<file path="src/rtl/regdump_pkg.sv">
// Shared types and constants for the register-file dump sequencer.
// Optional feature macro: REGDUMP_CHECKSUM_EN adds a trailing XOR checksum byte.
package regdump_pkg;

  localparam logic [7:0]  HEADER_BYTE_DEF = 8'hA5;
  localparam int unsigned DATA_W_DEF      = 32;
  localparam int unsigned BYTES_PER_WORD  = DATA_W_DEF / 8;

  // Number of bytes serialised per register word.
  function automatic int unsigned bytes_per_word(input int unsigned width);
    return width / 8;
  endfunction

  typedef enum logic [2:0] {
    ST_IDLE,
    ST_STALL,
    ST_HEADER,
    ST_LOAD,
    ST_SEND,
`ifdef REGDUMP_CHECKSUM_EN
    ST_CSUM,
`endif
    ST_DONE
  } state_t;

endpackage

</file>
<file path="src/rtl/regdump_byte_shifter.sv">
// Load/shift register that presents one register word MSB byte first,
// with a byte counter flagging the final byte of the word.
module regdump_byte_shifter
  import regdump_pkg::*;
#(
  parameter int unsigned DATA_W = DATA_W_DEF,
  parameter int unsigned BYTES  = BYTES_PER_WORD
) (
  input  logic              clk,
  input  logic              reset,
  input  logic              load,
  input  logic              shift,
  input  logic [DATA_W-1:0] din,
  output logic [7:0]        msb_byte,
  output logic              last_byte
);

  localparam int unsigned CW = (BYTES > 1) ? $clog2(BYTES) : 1;

  logic [DATA_W-1:0] sreg;
  logic [CW-1:0]     cnt;

  // Capture a word on load, move the next byte up to the MSB on each shift.
  always_ff @(posedge clk) begin
    if (!reset) begin
      sreg <= '0;
      cnt  <= '0;
    end else if (load) begin
      sreg <= din;
      cnt  <= '0;
    end else if (shift) begin
      sreg <= sreg << 8;
      cnt  <= cnt + CW'(1);
    end
  end

  assign msb_byte  = sreg[DATA_W-1 -: 8];
  assign last_byte = (cnt == CW'(BYTES - 1));

endmodule

</file>
<file path="src/rtl/regfile_dump_sequencer.sv">
// Stalls the pipeline, waits for it to drain, then streams a header byte and
// every register value (big-endian) over a valid/ready byte interface.
// Optional feature macro: REGDUMP_CHECKSUM_EN appends an XOR checksum byte.
module regfile_dump_sequencer
  import regdump_pkg::*;
#(
  parameter int unsigned NUM_REGS    = 32,
  parameter int unsigned DATA_W      = 32,
  parameter int unsigned ADDR_W      = 5,
  parameter logic [7:0]  HEADER_BYTE = HEADER_BYTE_DEF
) (
  input  logic              clk,
  input  logic              reset,
  input  logic              dump_req,
  input  logic              pipe_idle,
  output logic              stall_req,
  output logic [ADDR_W-1:0] rd_addr,
  input  logic [DATA_W-1:0] rd_data,
  output logic [7:0]        tx_data,
  output logic              tx_valid,
  input  logic              tx_ready,
  output logic              busy,
  output logic              done
);

  state_t      state, state_nxt;
  logic        load, shift, last_byte, last_reg;
  logic [7:0]  msb_byte;

  assign last_reg = (rd_addr == ADDR_W'(NUM_REGS - 1));

  regdump_byte_shifter #(
    .DATA_W (DATA_W),
    .BYTES  (bytes_per_word(DATA_W))
  ) u_shifter (
    .clk       (clk),
    .reset     (reset),
    .load      (load),
    .shift     (shift),
    .din       (rd_data),
    .msb_byte  (msb_byte),
    .last_byte (last_byte)
  );

  // State register.
  always_ff @(posedge clk) begin
    if (!reset) state <= ST_IDLE;
    else        state <= state_nxt;
  end

  // Register address walk: restart at 0 on a new dump, advance after each word.
  always_ff @(posedge clk) begin
    if (!reset) begin
      rd_addr <= '0;
    end else if (state == ST_IDLE && dump_req) begin
      rd_addr <= '0;
    end else if (state == ST_SEND && tx_ready && last_byte && !last_reg) begin
      rd_addr <= rd_addr + ADDR_W'(1);
    end
  end

`ifdef REGDUMP_CHECKSUM_EN
  logic [7:0] csum;

  // XOR of every accepted data byte; the header is not included.
  always_ff @(posedge clk) begin
    if (!reset) begin
      csum <= '0;
    end else if (state == ST_IDLE) begin
      csum <= '0;
    end else if (state == ST_SEND && tx_ready) begin
      csum <= csum ^ msb_byte;
    end
  end
`endif

  // Next-state and output decode; outputs depend only on state so they hold
  // steady while a byte waits for tx_ready.
  always_comb begin
    state_nxt = state;
    stall_req = 1'b1;
    busy      = 1'b1;
    done      = 1'b0;
    tx_valid  = 1'b0;
    tx_data   = '0;
    load      = 1'b0;
    shift     = 1'b0;
    case (state)
      ST_IDLE: begin
        stall_req = 1'b0;
        busy      = 1'b0;
        if (dump_req) state_nxt = ST_STALL;
      end
      ST_STALL: begin
        if (pipe_idle) state_nxt = ST_HEADER;
      end
      ST_HEADER: begin
        tx_valid = 1'b1;
        tx_data  = HEADER_BYTE;
        if (tx_ready) state_nxt = ST_LOAD;
      end
      ST_LOAD: begin
        load      = 1'b1;
        state_nxt = ST_SEND;
      end
      ST_SEND: begin
        tx_valid = 1'b1;
        tx_data  = msb_byte;
        if (tx_ready) begin
          shift = 1'b1;
          if (last_byte) begin
            if (!last_reg) state_nxt = ST_LOAD;
`ifdef REGDUMP_CHECKSUM_EN
            else           state_nxt = ST_CSUM;
`else
            else           state_nxt = ST_DONE;
`endif
          end
        end
      end
`ifdef REGDUMP_CHECKSUM_EN
      ST_CSUM: begin
        tx_valid = 1'b1;
        tx_data  = csum;
        if (tx_ready) state_nxt = ST_DONE;
      end
`endif
      ST_DONE: begin
        done      = 1'b1;
        state_nxt = ST_IDLE;
      end
      default: state_nxt = ST_IDLE;
    endcase
  end

endmodule

</file>
<file path="config.mk">
export PLATFORM = asap7
export DESIGN_NAME = regfile_dump_sequencer
export DESIGN_NICKNAME = d
export VERILOG_FILES = /design/src/rtl/regdump_pkg.sv /design/src/rtl/regdump_byte_shifter.sv /design/src/rtl/regfile_dump_sequencer.sv
export SDC_FILE = /design/constraint.sdc
export NUM_CORES = 1
export LEC_CHECK = 0
export ABC_AREA = 1
export BUFFER_PORTS_ARGS = -buffer_cell BUFx4_ASAP7_75t_R
export CORE_MARGIN = 1
export CORE_UTILIZATION = 50
export CORNER = TC
export DETAILED_ROUTE_END_ITERATION = 8
export GPL_TIMING_DRIVEN = 0
export PLACE_DENSITY = 0.74
export SYNTH_ARGS = -nofsm -noshare
export SYNTH_HDL_FRONTEND = slang
export SYNTH_SLANG_ARGS = --single-unit
</file>
<file path="constraint.sdc">
# times in ps, capacitances in fF
create_clock -name clk -period 300 [get_ports clk]
set_clock_uncertainty 5 [all_clocks]
set_input_delay 60 -clock clk [delete_from_list [all_inputs] [get_ports clk]]
set_output_delay 60 -clock clk [all_outputs]
set_load 2 [all_outputs]
</file>
==> metrics.txt, run 1 <==
worst setup margin=1.11 ps; io pins=54; Worst EP required=235 ps; largest area contributor in the netlist=DFFHQNx1; Placeable Area=67.8 µm²; DRC viols=0; crit path cell chain=INVx2, NAND3x2, BUFx6f, NOR2x1, BUFx4; Async SR Flop Fraction=0; PD cells=9650 nW/µm²; Tmin final=299 ps; # hold bufs at CTS=0; yosys warns=1; Hold Slack=18.9 ps; hold crit path type=input pin to register; Total GRT Usage=0.0756; Worst Path Max Fanout=10; Initial Util=0.521; FMAX=3350 MHz; clock latency on the worst-skew pair=56 ps; via count=2,424; TritonRoute pass-1 iters=3; final setup vio count=0; Post-DP HPWL=491 µm; area of the multi-input gates=20.0 µm²; #FFs+latches synth=42; Yosys cell types=23; Area after DPL=42.5 µm²; CTS tree=built; Tcrit/Tclk final=0.996; Primary FF master, synth=DFFHQNx1; Ant. Diodes=0; P&R area growth vs syn=27.1%; die width=10.4 µm; drt total wl=629 µm; Placer Congestion=0.529; Worst-path clk slew=42 ps; die height=10.4 µm; CP arrival=234 ps; Synth area leaders=DFFHQNx1, OAI21x1, AOI21x1; mean area per synthesized cell=0.129 µm²; vias in the first global route=2,474; RSZ-0062 raised after global routing=true; Register Area=12.3 µm²; clk sink count=42; I/O Buffers=53; post-layout util=0.662; IR Drop Worst-Case VDD=2.56 mV; dpl ws=10.8 ps; Max-slew headroom=0.670; synthesized cell area=35.3 µm²; Avg WL per Cell=1.56 µm; Lkg Pwr=48.7 nW; Root Driver=BUFx2; max-slew violation count=0; syn nets=310; Finished Cell Area=44.9 µm²; worst-margin pin slew=106 ps; outcome=completed; Setup crit end kind=output pin; largest net degree at the start of global routing=14; Crit Path Class=register to output pin; CP Launch Type=register; global-route wire length before repair=1.08 mm; Rows=30; Seq/Total Area, Yosys=0.347; final hold vios=0; Syn Inst Count=273; Bufs on Longest Clock Path=2; die footprint=108 µm²; CP max-delay cell=DFFHQNx1; top cells by count, synth=DFFHQNx1, NAND2x1, OAI21x1, AOI21x1, OA21x2; GRT overflow=0; vias per cell=6.00; post-synth top area share=0.347; fillers=399; Clock H-tree levels=2; Final Net Count=380; slowest stage delay, CP=66 ps; MaxCap Viol Count=0; final antenna-violating net count=0; Sum Neg Setup Slack=0 ps; DR iter-0 viols=52; Inserted Clock Buffers=5; share of cells above drive strength 1=0.387
routing by layer:
metal | up-vias | track usage | wire length, µm
M6 | 0 | 0 | 0
M7 | - | 0 | 0
M4 | 29 | 0.0270 | 39
M3 | 81 | 0.145 | 296
M2 | 1276 | 0.172 | 265
M5 | 0 | 0.0250 | 27
M1 | 1038 | - | -
layout by cell type, fill, tap and decap left out, types with 3 or more instances in the layout:
| cell type | instances |
|---|---|
| NAND3x1 | 3 |
| NOR2x1 | 20 |
| INVx2 | 5 |
| AND3x1 | 5 |
| OA21x2 | 25 |
| DFFHQNx1 | 41 |
| INVx1 | 21 |
| BUFx4 | 45 |
| BUFx6f | 6 |
| AO21x1 | 3 |
| AOI21x1 | 32 |
| BUFx4f | 9 |
| AOI22x1 | 9 |
| NAND2x1 | 40 |
| OAI21x1 | 35 |
| XOR2x2 | 3 |
| BUFx3 | 15 |
| BUFx2 | 12 |
through the flow:
step,total power (W),std cells
2_1_floorplan,0.000298,273
3_3_place_gp,0.000332,386
3_5_place_dp,0.000333,386
4_1_cts,0.000432,402
5_1_grt,0.000447,404
6_report,0.000433,404
registers in the layout, summed over array words and instances, names as in the netlist:
signal          flops
state               3
u_shifter.cnt       2
rd_addr             5
u_shifter.sreg     32
path summary, 6_finish.rpt:
path	start	endpoint	depth (start not counted)	slack (ps)
hold reg to reg	rd_addr[4]	rd_addr[4]	1	52
setup / recovery	state[2]	tx_data[6]	5	1
setup reg to reg	state[2]	rd_addr[2]	9	12
hold / removal	rd_data[3]	u_shifter.sreg[3]	3	19
final cells by class:
| type | count | share of cell area |
|---|---|---|
| Buffer | 19 | 0.0471 |
| Clock buffer | 7 | 0.0143 |
| Clock inverter | 1 | 0.00227 |
| Inverter | 27 | 0.0286 |
| Multi-Input combinational cell | 184 | 0.447 |
| Sequential cell | 42 | 0.273 |
| Tap cell | 60 | 0.0390 |
| Timing Repair Buffer | 64 | 0.149 |
logic make-up (layout without fill, tap and decap cells):
group                  count (synthesis)  count (layout)  synth area share
flip-flops                            42              42             0.347
buffers and inverters                 47             118            0.0954
AND/OR/NAND/NOR                       75              75             0.197
AO/OA/AOI/OAI                        106             106             0.347
XOR/XNOR                               3               3            0.0136
worst max-delay path, delay by kind of cell, from the launching register on:
kind                   cells  cell delay [ps]
buffers and inverters      3               79
flip-flops                 1               66
AND/OR/NAND/NOR            2               33
where the power goes:
part / internal, W / switching [W]
sequential: 0.000185 / 0.0000108
clock: 0.0000363 / 0.0000567
combinational: 0.0000705 / 0.0000733
what timing repair did:
| item | 4_1_cts | 5_1_grt |
|---|---|---|
| setup buffers | 8 | 3 |
| pin swaps | 5 | 4 |
| endpoints found under the setup margin | 11 | 11 |
| gates resized for setup | 18 | 3 |
| cloned | 0 | 0 |
Power figures use the tool's default switching activity.
==> run 2: changes to the inputs <==
--- a/config.mk
+++ b/config.mk
@@ -7,12 +7,13 @@
 export LEC_CHECK = 0
 export ABC_AREA = 1
 export BUFFER_PORTS_ARGS = -buffer_cell BUFx4_ASAP7_75t_R
+export CORE_ASPECT_RATIO = 2
 export CORE_MARGIN = 1
-export CORE_UTILIZATION = 50
+export CORE_UTILIZATION = 55
 export CORNER = TC
 export DETAILED_ROUTE_END_ITERATION = 8
 export GPL_TIMING_DRIVEN = 0
-export PLACE_DENSITY = 0.74
+export PLACE_DENSITY = 0.81
 export SYNTH_ARGS = -nofsm -noshare
 export SYNTH_HDL_FRONTEND = slang
 export SYNTH_SLANG_ARGS = --single-unit
==> run 2 against run 1 <==
Total power fell by 1.0%. Utilization increased by 5.8 points. Critical path depth unchanged. First-iteration DRC count is 73% lower. Fmax is essentially flat. Register-to-register slack better by 8 ps. Sequential cell count did not move. Sequential share of layout area is 0.062 points higher. Non-clock buffer count decreased by 2.
==> metrics.txt, run 2 (same netlist as run 1, synthesis figures left out) <==
die width=7.66 µm (-26%); Avg WL per Cell=1.53 µm (-1.7%); Tmin final=299 ps (+0.166 ps); Reg with most FFs=u_shifter.sreg; MaxCap Viol Count=0 (unchanged); final setup vio count=0 (unchanged); Tot Pwr=0.000429 W (-1.0%); RSZ-0062 raised after global routing=true; Setup crit end kind=output pin; Initial Util=0.568 (+0.0471); Tcrit/Tclk final=0.997 (about the same); r2r startpoint=state[0]; # hold bufs at CTS=0 (unchanged); reg2reg path depth=9 (unchanged); Placer Congestion=0.504 (-4.7%); outcome=completed; CP Launch Type=register; FMAX=3340 MHz (about the same); end of the critical path=tx_data[1]; CTS tree=built; most common cell after layout, fill and taps aside=BUFx4; TritonRoute pass-1 iters=2 (-1); vias in the first global route=2,509 (+1.4%); hold crit path type=input pin to register; Hold Slack=21.0 ps (+2.14 ps); Ant. Diodes=0 (unchanged); Inserted Clock Buffers=5 (unchanged); via count=2,466 (+1.7%); reg2reg end=u_shifter.sreg[31]; P&R area growth vs syn=26.8%; M4 routed WL=44 µm (+13%); commonest non-fill, non-tap cells in the layout=BUFx4, NAND2x1, DFFHQNx1; Worst Path Max Fanout=10 (unchanged); Worst-path clk slew=28 ps (-14 ps); Crit Path Class=register to output pin; PD cells=9570 nW/µm² (-0.80%); DRC viols=0 (unchanged); die footprint=102 µm² (-5.6%); FF-to-FF setup slack=21 ps (+8 ps); routed wl M3=381 µm (+29%); top flop regs=u_shifter.sreg x32, rd_addr x5, state x3; I/O Buffers=53 (unchanged); io pins=54 (unchanged); vias per cell=5.82 (-3.1%); clk sink count=42 (unchanged); DR iter-0 viols=14 (-73%); Lkg Pwr=47.4 nW (-2.8%); Placeable Area=62.2 µm² (-8.3%); Post-DP HPWL=540 µm (+9.8%); Bufs on Longest Clock Path=2 (unchanged); largest net degree at the start of global routing=14 (unchanged); Max-slew headroom=0.682 (+0.0121); IR Drop Worst-Case VDD=6.77 mV (+160%); wl on M2=191 µm (-28%); die height=13.3 µm (+28%); share of cells above drive strength 1=0.368 (-0.0182); CP arrival=234 ps (about the same); CP startpoint=state[1]; max reg flops=32 (unchanged); max-slew violation count=0 (unchanged); clock latency on the worst-skew pair=58 ps (+2 ps); Clock H-tree levels=2 (unchanged); GRT overflow=0 (unchanged); Total GRT Usage=0.0834 (+0.00779); final antenna-violating net count=0 (unchanged); Final Net Count=378 (-0.53%); final hold vios=0 (unchanged); worst-margin pin slew=102 ps (-3.86 ps); Rows=41 (+37%); Worst EP required=235 ps (about the same); global-route wire length before repair=1.09 mm (+1.6%); drt total wl=649 µm (+3.2%); Root Driver=BUFx4
==> run 2: cell count changes in the layout (fill, tap and decap cells not counted), sizes merged <==
| cell | delta |
|---|---|
| BUF | -3 |
| INV | +1 |
==> run 2: what timing repair did <==
item | 4_1_cts | 5_1_grt
setup buffers | 7 | 1
resized for setup | 5 | 4
pin swaps | 2 | 1
setup endpoints to repair | 11 | 11
==> run 2: worst min path at each step <==
stage,endpoint,from,depth (start not counted)
floorplan,rd_addr[4],rd_addr[4],1
global route,u_shifter.sreg[4],rd_data[4],3
finish,u_shifter.sreg[7],rd_data[7],3
detailed placement,rd_addr[4],rd_addr[4],1
CTS,u_shifter.sreg[7],rd_data[7],3
global placement,rd_addr[4],rd_addr[4],1
==> run 2: critical path: stages, from the launching register on <==
cell and delay [ps]:
DFFHQNx1 56, BUFx6f 25, NAND3x1 24, BUFx6f 29, NOR2x1 12, BUFx4 29
==> run 2: cell type report <==
type / instances / area, µm²
buffer: 20 / 2.19
fill: 343 / 17.4
tap: 82 / 2.39
sequential: 42 / 12.3
timing repair buffer: 61 / 6.15
clock buffer: 6 / 0.627
inverter: 27 / 1.27
clock inverter: 2 / 0.146
multi-input combinational: 184 / 19.7
==> run 2: metal layers <==
metal	vias to the layer above	GRT usage	part of all wire
M7	-	0	0
M6	0	0	0
M5	0	0.0351	0.048
M4	30	0.0317	0.068
M3	87	0.199	0.59
M2	1314	0.134	0.29
M1	1035	-	-
==> run 2: stage by stage <==
stage          instances  TNS (ps)   util  setup WS, ps  area (µm²)
2_1_floorplan        273         0      -          42.7        35.3
6_report             424         0  0.720         0.945        44.8
4_1_cts              423         0  0.718         0.232        44.6
5_1_grt              424     -39.0  0.720         -6.58        44.8
3_5_place_dp         408         0  0.693          11.1        43.1
3_3_place_gp         408         0  0.693          13.7        43.1
==> run 2: report_power, final <==
part           switching [W]  leakage (nW)  internal (W)
combinational      0.0000701          37.2     0.0000658
sequential         0.0000102          9.28      0.000186
clock              0.0000575         0.887     0.0000391
total               0.000138          47.4      0.000291
==> run 3: changes to the inputs <==
--- a/config.mk
+++ b/config.mk
@@ -5,7 +5,6 @@
 export SDC_FILE = /design/constraint.sdc
 export NUM_CORES = 1
 export LEC_CHECK = 0
-export ABC_AREA = 1
 export BUFFER_PORTS_ARGS = -buffer_cell BUFx4_ASAP7_75t_R
 export CORE_ASPECT_RATIO = 2
 export CORE_MARGIN = 1
==> run 3 against run 2 <==
Sequential power rose by 11%. Count of clock-buffer cells in the layout grew 1. Clock power down 4.9%. Sequential cell count is the same. Synthesized cell count is 2.6% lower. Register-to-register slack got worse by 2 ps. Critical path depth did not move. Critical path type unchanged. Highest routed layer unchanged.
==> metrics.txt, run 3 <==
Finished Cell Area=43.9 µm² (-1.9%); drt total wl=734 µm (+13%); Ant. Diodes=0 (unchanged); GRT overflow=0 (unchanged); commonest non-fill, non-tap cells in the layout=NAND2x1, BUFx4, DFFHQNx1; final hold vios=0 (unchanged); largest net degree at the start of global routing=13 (-1); Rows=40 (-2.4%); Syn Inst Count=266 (-2.6%); post-layout util=0.739 (+0.0185); io pins=54 (unchanged); PD cells=12,000 nW/µm² (+25%); IR Drop Worst-Case VDD=7.38 mV (+8.9%); most common cell in the netlist=NAND2x1; top flop regs=u_shifter.sreg x32, rd_addr x5, state x3; most common cell after layout, fill and taps aside=NAND2x1; Crit Path Class=register to output pin; I/O Buffers=52 (-1.9%); Placer Congestion=0.555 (+10%); clk sink count=42 (unchanged); vias per cell=6.13 (+5.5%); Placeable Area=59.5 µm² (-4.3%); Initial Util=0.574 (+0.00624); DR iter-0 viols=37 (+23); Area after DPL=41.8 µm² (-3.0%); Max-slew headroom=0.802 (+0.120); syn nets=303 (-2.3%); die height=13.1 µm (-1.4%); vias in the first global route=2,624 (+4.6%); Final Net Count=372 (-1.6%); Avg WL per Cell=1.76 µm (+15%); Root Driver=BUFx4; TritonRoute pass-1 iters=3 (+1); post-synth top area share=0.359 (+0.0117); Worst Path Max Fanout=4 (-6); CP arrival=229 ps (-5 ps); Clock H-tree levels=2 (unchanged); Bufs on Longest Clock Path=2 (unchanged); global-route wire length before repair=1.19 mm (+8.6%); FMAX=3400 MHz (+1.6%); CTS tree=built; die width=7.57 µm (-1.2%); synthesized cell area=34.1 µm² (-3.3%); Primary FF master, synth=DFFHQNx1; # hold bufs at CTS=0 (unchanged); mean area per synthesized cell=0.128 µm² (-0.72%); Worst EP required=235 ps (about the same); Tot Pwr=0.000526 W (+23%); max reg flops=32 (unchanged); Synth area leaders=DFFHQNx1, NAND2x1, AO32x1; Yosys cell types=31 (+35%); die footprint=99.5 µm² (-2.6%); yosys warns=1 (unchanged); Tmin final=294 ps (-4.83 ps); worst-margin pin slew=63.4 ps (-38.5 ps); Setup crit end kind=output pin; Inserted Clock Buffers=5 (unchanged); area of the multi-input gates=19.0 µm² (-3.8%); P&R area growth vs syn=28.7%; top cells by count, synth=NAND2x1, DFFHQNx1, AND2x2, AO32x1, NOR2x1; Total GRT Usage=0.0927 (+0.00926); Reg with most FFs=u_shifter.sreg; Tcrit/Tclk final=0.981 (-0.0161); Worst-path clk slew=24 ps (-4 ps); max-slew violation count=0 (unchanged); CP Launch Type=register; MaxCap Viol Count=0 (unchanged); Async SR Flop Fraction=0 (unchanged); via count=2,552 (+3.5%); RSZ-0062 raised after global routing=true; final setup vio count=0 (unchanged); fillers=344 (+0.29%); largest area contributor in the netlist=DFFHQNx1; hold crit path type=input pin to register; final antenna-violating net count=0 (unchanged); Sum Neg Setup Slack=0 ps (unchanged); clock latency on the worst-skew pair=57 ps (-2 ps); Register Area=12.2 µm² (-0.12%); Inst Count DP=398 (-2.5%); Layout Cells excl Fill=416 (-1.9%); DRC viols=0 (unchanged); outcome=completed; Post-DP HPWL=585 µm (+8.5%); Seq/Total Area, Yosys=0.359 (+0.0117); #FFs+latches synth=42 (unchanged); share of cells above drive strength 1=0.426 (+0.0572); Lkg Pwr=44.5 nW (-6.0%)
[run 3: layout make-up]
| cell class | instances | share of cell area |
|---|---|---|
| repair buffers | 63 | 0.148 |
| flip-flops and latches | 42 | 0.279 |
| inverters | 13 | 0.0139 |
| well taps | 80 | 0.0531 |
| multi-input cells | 189 | 0.432 |
| clock buffers | 7 | 0.0149 |
| plain buffers | 21 | 0.0571 |
| clock inverters | 1 | 0.00166 |
[run 3: repair_timing]
| action | in CTS | in global routing |
|---|---|---|
| setup buffers | 5 | 6 |
| endpoints found under the setup margin | 10 | 10 |
| pin swaps | 5 | 5 |
| resized for setup | 8 | 13 |
[run 3: metal layers]
| layer | routed length, µm | vias up | track usage |
|---|---|---|---|
| M1 | - | 1049 | - |
| M2 | 221 | 1350 | 0.153 |
| M3 | 431 | 119 | 0.224 |
| M4 | 46 | 34 | 0.0281 |
| M5 | 35 | 0 | 0.0366 |
| M6 | 0 | 0 | 0 |
| M7 | 0 | - | 0 |
[run 3: worst max-delay path: stages (launching register included)]
cell and delay [ps]:
DFFHQNx1 64, INVx2 24, NAND2x2 24, NOR2x1 15, OA21x2 27, BUFx6f 17
[run 3: worst paths after layout]
| check | cells past startpoint | end | slack, ps | startpoint |
|---|---|---|---|---|
| worst min-delay path | 3 | u_shifter.sreg[6] | 28 | rd_data[6] |
| worst max-delay path | 5 | tx_data[2] | 6 | state[2] |
| worst max register to register | 9 | u_shifter.sreg[18] | 19 | state[1] |
| worst min register to register | 1 | rd_addr[4] | 57 | rd_addr[4] |
[run 3: per-stage QoR]
step	hold slack [ps]	setup slack, ps
4_1_cts	26.9	-1.83
5_1_grt	25.8	-2.64
6_report	27.6	5.78
2_1_floorplan	53.5	64.9
3_5_place_dp	57.5	43.2
3_3_place_gp	57.1	44.7
[run 3: where the power goes]
part | internal, W | total (W) | switching (W) | leakage [nW]
clock network | 0.0000381 | 0.0000919 | 0.0000538 | 0.810
logic | 0.000118 | 0.000216 | 0.0000988 | 34.5
registers | 0.000202 | 0.000218 | 0.0000158 | 9.24
[run 3: cell families after synthesis]
group,synth area share
flip-flops,0.359
XOR/XNOR,0.00939
buffers and inverters,0.0918
AND/OR/NAND/NOR,0.367
AO/OA/AOI/OAI,0.173
